<file path="config.mk">
export PLATFORM = asap7
export DESIGN_NAME = mac_seq
export DESIGN_NICKNAME = d
export VERILOG_FILES = /design/src/rtl/mac_seq.sv
export SDC_FILE = /design/constraint.sdc
export NUM_CORES = 1
export LEC_CHECK = 0
export BUFFER_PORTS_ARGS = -buffer_cell BUFx2_ASAP7_75t_R
export CORE_UTILIZATION = 40
export CORNER = WC
export CTS_CLUSTER_SIZE = 10
export DETAILED_ROUTE_END_ITERATION = 10
export GPL_TIMING_DRIVEN = 0
export HOLD_SLACK_MARGIN = 12.0
export SLEW_MARGIN = 20
export SYNTH_ARGS = -nofsm -noshare
export SYNTH_HDL_FRONTEND = slang
export SYNTH_SLANG_ARGS = --single-unit
</file>
<file path="constraint.sdc">
# times in ps, capacitances in fF
create_clock -name clk -period 520 [get_ports clk]
set_input_delay 78 -clock clk [delete_from_list [all_inputs] [get_ports clk]]
set_output_delay 78 -clock clk [all_outputs]
set_load 1 [all_outputs]
</file>
<file path="src/rtl/mac_seq.sv">
// mac_seq: operand sequencer feeding the 8-bit MAC stage.
// Streams W*x one row at a time: HOLD_CYC cycles with mac_en high, then
// GAP_CYC cycles low so the MAC clears its accumulator before the next row.
// Optional build macro: MAC_SEQ_CONT_EN (adds the cont input for back-to-back
// frames; when undefined every frame returns to IDLE).
//
// state | meaning
// ------+-----------------------------------------------------------
// IDLE  | waiting for start; host writes to W/x are accepted
// RUN   | mac_en high, k walks 0..HOLD_CYC-1, operands valid for k<VEC_LEN
// GAP   | mac_en low for GAP_CYC cycles, addr holds the finished row
// DONE  | one-cycle done pulse, then IDLE (or RUN again when cont latched)
module mac_seq #(
  parameter int DATA_W   = 8,
  parameter int VEC_LEN  = 8,
  parameter int HOLD_CYC = 10,
  parameter int GAP_CYC  = 2
) (
  input  logic              clk,
  input  logic              rst,
`ifdef MAC_SEQ_CONT_EN
  input  logic              cont,
`endif
  input  logic              wr_en,
  input  logic              wr_sel,
  input  logic [5:0]        wr_addr,
  input  logic [DATA_W-1:0] wr_data,
  input  logic              start,
  output logic              busy,
  output logic              done,
  output logic [DATA_W-1:0] a,
  output logic [DATA_W-1:0] b,
  output logic              mac_en,
  output logic [2:0]        addr
);

  // k must be able to reach HOLD_CYC so the RUN increment never wraps early
  localparam int KW = $clog2(HOLD_CYC + 1);
  localparam int GW = $clog2(GAP_CYC + 1);
  localparam logic [KW-1:0] K_LAST   = KW'(HOLD_CYC - 1);
  localparam logic [KW-1:0] K_VEC    = KW'(VEC_LEN);
  localparam logic [GW-1:0] GAP_LOAD = GW'(GAP_CYC - 1);
  localparam logic [2:0]    ROW_LAST = 3'(VEC_LEN - 1);

  typedef enum logic [1:0] {S_IDLE, S_RUN, S_GAP, S_DONE} state_t;

  state_t            state_q, state_d;
  logic [2:0]        row_q, row_d;
  logic [KW-1:0]     k_q, k_d;
  logic [GW-1:0]     gap_q, gap_d;
  logic              cont_q, cont_d;
  logic              cont_in;

  logic              busy_d, done_d, mac_en_d;
  logic [DATA_W-1:0] a_d, b_d;
  logic [2:0]        addr_d;

  logic [DATA_W-1:0] w_mem [64];
  logic [DATA_W-1:0] x_mem [8];

`ifdef MAC_SEQ_CONT_EN
  assign cont_in = cont;
`else
  assign cont_in = 1'b0;
`endif

  // Host write port; storage is deliberately not reset, writes only land in IDLE
  always_ff @(posedge clk) begin
    if (wr_en && rst && (state_q == S_IDLE)) begin
      if (wr_sel) x_mem[wr_addr[2:0]] <= wr_data;
      else        w_mem[wr_addr]      <= wr_data;
    end
  end

  // State and sequencing counters
  always_ff @(posedge clk or negedge rst) begin
    if (!rst) begin
      state_q <= S_IDLE;
      row_q   <= '0;
      k_q     <= '0;
      gap_q   <= '0;
      cont_q  <= 1'b0;
    end else begin
      state_q <= state_d;
      row_q   <= row_d;
      k_q     <= k_d;
      gap_q   <= gap_d;
      cont_q  <= cont_d;
    end
  end

  // Next-state and counter update; the gap timer is a down-counter ending at zero
  always_comb begin
    state_d = state_q;
    row_d   = row_q;
    k_d     = k_q;
    gap_d   = gap_q;
    cont_d  = cont_q;
    case (state_q)
      S_IDLE: begin
        if (start) begin
          state_d = S_RUN;
          row_d   = '0;
          k_d     = '0;
        end
      end
      S_RUN: begin
        k_d = k_q + 1'b1;
        if (k_q == K_LAST) begin
          state_d = S_GAP;
          gap_d   = GAP_LOAD;
        end
      end
      S_GAP: begin
        if (gap_q == '0) begin
          if (row_q == ROW_LAST) begin
            state_d = S_DONE;
            cont_d  = cont_in;
          end else begin
            state_d = S_RUN;
            row_d   = row_q + 1'b1;
            k_d     = '0;
          end
        end else begin
          gap_d = gap_q - 1'b1;
        end
      end
      S_DONE: begin
        cont_d = 1'b0;
        if (cont_q) begin
          state_d = S_RUN;
          row_d   = '0;
          k_d     = '0;
        end else begin
          state_d = S_IDLE;
        end
      end
      default: state_d = S_IDLE;
    endcase
  end

  // Output decode from the current state; registered below, so outputs lag state by one cycle
  always_comb begin
    busy_d   = 1'b0;
    done_d   = 1'b0;
    mac_en_d = 1'b0;
    a_d      = '0;
    b_d      = '0;
    addr_d   = '0;
    case (state_q)
      S_RUN: begin
        busy_d   = 1'b1;
        mac_en_d = 1'b1;
        addr_d   = row_q;
        if (k_q < K_VEC) begin
          a_d = w_mem[{row_q, k_q[2:0]}];
          b_d = x_mem[k_q[2:0]];
        end
      end
      S_GAP: begin
        busy_d = 1'b1;
        addr_d = row_q;
      end
      S_DONE: begin
        busy_d = 1'b1;
        done_d = 1'b1;
        addr_d = row_q;
      end
      default: ;
    endcase
  end

  // Output registers; async reset forces mac_en low at once so the MAC clears
  always_ff @(posedge clk or negedge rst) begin
    if (!rst) begin
      busy   <= 1'b0;
      done   <= 1'b0;
      mac_en <= 1'b0;
      a      <= '0;
      b      <= '0;
      addr   <= '0;
    end else begin
      busy   <= busy_d;
      done   <= done_d;
      mac_en <= mac_en_d;
      a      <= a_d;
      b      <= b_d;
      addr   <= addr_d;
    end
  end

endmodule

</file>
After elaboration in Yosys (flattened, before gate mapping)
Memories as Yosys holds them, arrays and structs flattened.
Cells that the tools add are included.
- $add $sub $neg: 3
- magnitude comparators: 1
- eq/ne operators: 12
- mux-type cells: 36
- reduce and logical (&&, ||, !) cells: 13
- operators with widths (kind ; number):
    two-way mux 8 bit ; 4
    two-way mux 4 bit ; 4
    case mux 4 bit (4 select lines) ; 1
    two-way mux 3 bit ; 5
    inequality test 2 bit (second input constant) ; 7
    two-way mux 1 bit ; 12
    two-way mux 2 bit ; 6
    case mux 3 bit (3 select lines) ; 1
    AND reduction 3 bit ; 3
    case mux 2 bit (4 select lines) ; 1
    AND reduction 5 bit ; 1
    adder 4 x 1 -> 4 bit (second input constant) ; 1
    == test 2 bit (second input constant) ; 2
    == test 4 bit (second input constant) ; 1
    zero test 2 bit ; 2
    < comparator 4 bit (second input constant) ; 1
    case mux 2 bit (2 select lines) ; 1
    AND reduction 4 bit ; 1
    nonzero test 2 bit ; 2
    adder 3 x 1 -> 3 bit (second input constant) ; 1
    == test 3 bit (second input constant) ; 1
    nonzero test 3 bit ; 1
    OR reduction 3 bit ; 1
    == test 2 x 1 -> 1 bit (second input constant) ; 1
    3 further kinds ; 4
- flip-flop bits (word level): 34
- bits in writable memories: 576
- bits of input ports: 19
- output and inout port bits: 22
- word-level logic and storage cells: 78
- memories kept: 2
- memories (memory ; words ; bits a word ; read ports ; clocked after memory_dff ; wr ports ; RTL line ; text):
    w_mem ; 64 ; 8 ; 1 ; 0 ; 1 ; 58 ; logic [DATA_W-1:0] w_mem [64];
    x_mem ; 8 ; 8 ; 1 ; 0 ; 1 ; 59 ; logic [DATA_W-1:0] x_mem [8];

Logic depth before layout (Yosys ltp)
- word-level depth: 4
- depth in mapped cells: 10
- gate-level depth less buffers: 6

Worst setup path after synthesis
Ideal clock, no wire load.
- path type: reg2reg
- from: register k_q[1]
- to: register a[4]
- arrival: 484.9 ps
- data required time: 509.1 ps
- slack: 24.2 ps
- cell stages (with the launch flop): 10
- period minus slack after synthesis: 495.8 ps
- cell sequence: DFFASRHQNx1 INVx2 BUFx6f BUFx2 OA211x2 OR3x1 AO33x2 OR4x1 OA211x2 BUFx3
- cells in the longest elaborated chain, start to end: 3
- ends and longest elaborated chain (what ; RTL line ; text):
    start, declared ; 49 ; logic [KW-1:0] k_q, k_d;
    start signal, assigned ; 86 ; k_q <= k_d;
    memory (64 x 8 bit) or < comparator 4 bit (tied branches) ; n/a ;
    two-way mux 8 bit (*) ; 155 ; if (k_q < K_VEC) begin
    two-way mux 8 bit (*) ; 150 ; case (state_q)
    net a_d[4] ; 55 ; logic [DATA_W-1:0] a_d, b_d;
    end signal, assigned ; 179 ; a <= '0;
    end signal, assigned ; 186 ; a <= a_d;
    end, declared ; 31 ; output logic [DATA_W-1:0] a,
Mark *: on every way through the listed nets, which the timed path passes. The rest lies on a longest branch.
A chain may end at the register's enable or synchronous reset.

Worst setup path after layout
- from: register k_q[1]
- to: register a[1]
- cells in the longest elaborated chain, start to end: 3
- ends and longest elaborated chain (what ; RTL line):
    memory (64 x 8 bit) or < comparator 4 bit (tied branches) ; n/a
    two-way mux 8 bit (*) ; 155
    two-way mux 8 bit (*) ; 150
Every way passes the cells marked *; elsewhere a longest branch is shown, timed or not.

==> tab_implementation.tex <==
\begin{tabular}{lr}
\hline
Metric & Value \\
\hline
\multicolumn{2}{l}{\textbf{Worst setup path}} \\
\quad Register-to-register setup slack & -27 ps \\
\quad Critical Setup Path Class & reg -> reg \\
\quad Maximum net fanout on the critical path & 6 \\
\quad Endpoint required time on the critical path & about 640 ps \\
\quad Crit path arrival time & $\sim$670 ps \\
\quad R2r startpoint & k\_q[1] \\
\quad Depth of the worst register-to-register path & 8 \\
\quad Category of the worst setup path capture point & register \\
\quad Worst Setup Start Kind & register \\
\quad R2R Path End & a[1] \\
\multicolumn{2}{l}{\textbf{STA}} \\
\quad Period utilisation layout & 1.05 \\
\quad Clock skew after layout & 12.5 ps \\
\quad Fmax & 1830 MHz \\
\quad Fin. Hold Viols & 0 \\
\quad Total negative slack for setup checks & -129 ps \\
\quad Transition at the pin with the smallest max-transition slack & 245 ps \\
\quad Setup WS post-layout & -26.7 ps \\
\quad Max-slew violations & 0 \\
\quad Unrepaired setup endpoints after global routing & true \\
\quad Final Critical Period & 547 ps \\
\quad Final-report setup violation count & 8 \\
\quad Worst max-slew margin expressed relative to the limit & 0.235 \\
\multicolumn{2}{l}{\textbf{Flow run}} \\
\quad Max capacitance violation total & 0 \\
\multicolumn{2}{l}{\textbf{Hold path}} \\
\quad Min-Delay Startpoint & wr\_data[2] \\
\quad Worst Hold Path EP & w\_mem[35][2] \\
\quad Hold Path Cell Cnt & 2 \\
\quad Worst hold-check path type & in -> reg \\
\multicolumn{2}{l}{\textbf{Yosys}} \\
\quad Count of mapped cells out of synthesis & 3218 \\
\quad Area share of the leading cell type in the synthesized netlist & 0.406 \\
\quad Sequential-to-total area share from yosys stat & 0.436 \\
\quad Top cell type by total area after synthesis & DFFHQNx1 \\
\quad Syn Std Cell Area & 414 µm² \\
\quad Number of distinct library cells after synthesis & 30 \\
\quad Warnings, synthesis & 1 \\
\quad Flops \& latches, synth & about 610 \\
\quad Syn Area/Cell & 0.129 µm² \\
\quad Biggest area contributors in the synthesized netlist & DFFHQNx1 41\%, AO21x1 14\%, NOR2x1 12\% \\
\multicolumn{2}{l}{\textbf{Clocking}} \\
\quad TritonCTS clock tree & built \\
\quad Latest clock arrival within the worst-skew pair & 143 ps \\
\quad Clock root buffer master & BUFx8 \\
\quad Sinks on Clock Net & 609 \\
\quad Max clock buf depth & 3 \\
\quad Clock edge transition at the registers on the reported setup and hold paths & 17 ps \\
\quad H-tree levels & 3 \\
\quad Total clock buffers created by CTS & 70 \\
\multicolumn{2}{l}{\textbf{Global routing}} \\
\quad Via count of the first global-routing pass & 25000 \\
\quad GRT Util Overall & 0.114 \\
\quad Largest net degree at the start of global routing & 34 \\
\quad Total congestion overflow & 0 \\
\quad Global-route wire length before repair & 15.9 mm \\
\multicolumn{2}{l}{\textbf{Floorplan}} \\
\quad Core footprint & 1020 µm² \\
\quad Boundary Pins & between 40 and 50 \\
\quad Total Die Area & 1170 µm² \\
\quad Chip height & 34.2 µm \\
\quad Die Width & 34.2 µm \\
\quad Starting density of the core & 0.404 \\
\quad Number of placement rows & 118 \\
\multicolumn{2}{l}{\textbf{Placement}} \\
\quad \# port buffers & 32 \\
\quad Placer's final routability congestion estimate & 0.618 \\
\quad Post-detailed-placement cell area & roughly 430 µm² \\
\quad HPWL reported at the end of detailed placement & around 8 mm \\
\multicolumn{2}{l}{\textbf{Cells and area}} \\
\quad Design Area, Final & 470 µm² \\
\quad Layout overhead on the synthesized area & 13.5\% \\
\quad Net count reported at finish & $\sim$3500 \\
\quad Antenna Diode Count & 0 \\
\quad Fraction of layout cells with a size suffix above 1 & 0.278 \\
\multicolumn{2}{l}{\textbf{Outcome}} \\
\quad Violations in the final reports & setup timing \\
\quad Outcome & complete, but fails checks \\
\multicolumn{2}{l}{\textbf{Pwr}} \\
\quad Total power divided by cell area & roughly 9000 nW/µm² \\
\quad Total power & about 4200 µW \\
\quad Leakage dissipation & roughly 6.3 µW \\
\quad Maximum vdd ir drop & 3.60 mV \\
\multicolumn{2}{l}{\textbf{Detailed routing}} \\
\quad Routed wire length & around 11 mm \\
\quad Avg Vias per Cell & 7.77 \\
\quad Pre-Repair DR Iteration Count & 4 \\
\quad Via Count & roughly 30000 \\
\quad Drc violations & 0 \\
\quad Average wire per cell in the routed design & about 3 µm \\
\quad Antenna viol nets, final & 0 \\
\quad 1st-iter DRT viols & 585 \\
\hline
\end{tabular}
[worst max-delay path, cell delays in order (launching register included)]
cell and delay [ps]:
DFFASRHQNx1 112, INVx2 25, BUFx6f 39, BUFx6f 32, OA211x2 53, OR3x1 53
AO33x2 66, OR4x1 72, OA211x2 72
[flip-flops by register name (all words and copies together), names as in the netlist]
signal   cells
a            8
state_q      2
addr         3
done         1
row_q        3
k_q          4
mac_en       1
gap_q        2
x_mem       64
b            8
w_mem      512
busy         1
[how the worst max path moves through the flow]
stage                      start           end  slack (ps)  cells past startpoint
final                     k_q[1]          a[1]         -27                      8
after global routing      k_q[1]          a[0]         -26                      8
after CTS                 k_q[1]          a[0]         -25                      8
after detailed placement     rst  w_mem[36][6]        -109                      9
after global placement       rst  w_mem[36][6]        -156                      9
after floorplan           k_q[1]          a[4]          24                      9
[logic make-up after synthesis]
family | count (synthesis) | share of synthesized area
AND/OR/NAND/NOR | 1113 | 0.245
other | 1 | 0.000106
flip-flops | 609 | 0.436
buffers and inverters | 518 | 0.0875
AO/OA/AOI/OAI | 977 | 0.231
[layout make-up]
| type | count | area (µm²) |
|---|---|---|
| Multi-Input combinational cell | 2090 | 197 |
| Sequential cell | 609 | 180 |
| Tap cell | 296 | 8.63 |
| Buffer | 266 | 31.0 |
| Tie cell | 33 | 1.44 |
| Clock inverter | 4 | 0.583 |
| Inverter | 243 | 10.7 |
| Timing Repair Buffer | 180 | 16.6 |
| Clock buffer | 87 | 23.1 |
| Fill cell | 5265 | 554 |
[timing repair]
item                                    CTS  global route
gates cloned                              4             7
pin swaps                                38            35
hold endpoints to repair                 36             8
setup buffers                            47            81
endpoints found under the setup margin  339           229
hold buffers                              7             2
[cells in the mapped netlist (all sizes together)]
cell type  instances
AND3              29
AOI22             24
OR4               26
AO33               8
AO32               1
BUF              275
OR3               85
AO21             664
AO221             17
OA21              25
AND4               1
DFFASRHQN         33
TIEHI              1
INV              243
AND2              97
OA211            217
AOI21             10
DFFHQN           576
OAI21             11
OR2               20
NOR2             643
NAND2            212
[placed cells by master (no fill, tap or decap), types with 2 or more instances in the layout]
cell / n
AND2x2: 96
AND3x1: 26
AND3x2: 3
AO21x1: 664
AO221x1: 17
AO33x2: 8
AOI21x1: 10
AOI22x1: 24
BUFx12f: 27
BUFx16f: 64
BUFx2: 239
BUFx3: 57
BUFx4f: 24
BUFx5: 4
BUFx6f: 109
BUFx8: 9
DFFASRHQNx1: 33
DFFHQNx1: 576
INVx1: 240
INVx2: 2
INVx8: 4
NAND2x1: 211
NOR2x1: 577
NOR2x2: 66
OA211x2: 217
OA21x2: 25
OAI21x1: 11
OR2x2: 20
OR3x1: 84
OR4x1: 26
TIEHIx1: 33
[metrics by stage]
step	util	setup slack (ps)	hold slack, ps	instances
floorplan	-	24.2	49.8	3250
global placement	0.416	-156	101	3578
detailed placement	0.416	-109	101	3578
CTS	0.449	-25.4	12.1	3719
global route	0.459	-26.3	13.6	3808
finish	0.459	-26.7	18.3	3808
[routing by layer]
metal  global-route usage  vias to the layer above  routed length, µm
M5                 0.0171                        2                201
M2                  0.275                    16700               4640
M3                  0.239                     1564               5710
M1                      -                    11100                  -
M4                 0.0234                      152                900
M6                      0                        0                  0
M7                      0                        -                  0
[power breakdown]
group	internal [µW]	switching, µW
clock	727	448
combinational	781	799
sequential	1380	110
No activity file was read; power rests on OpenSTA's default activity.
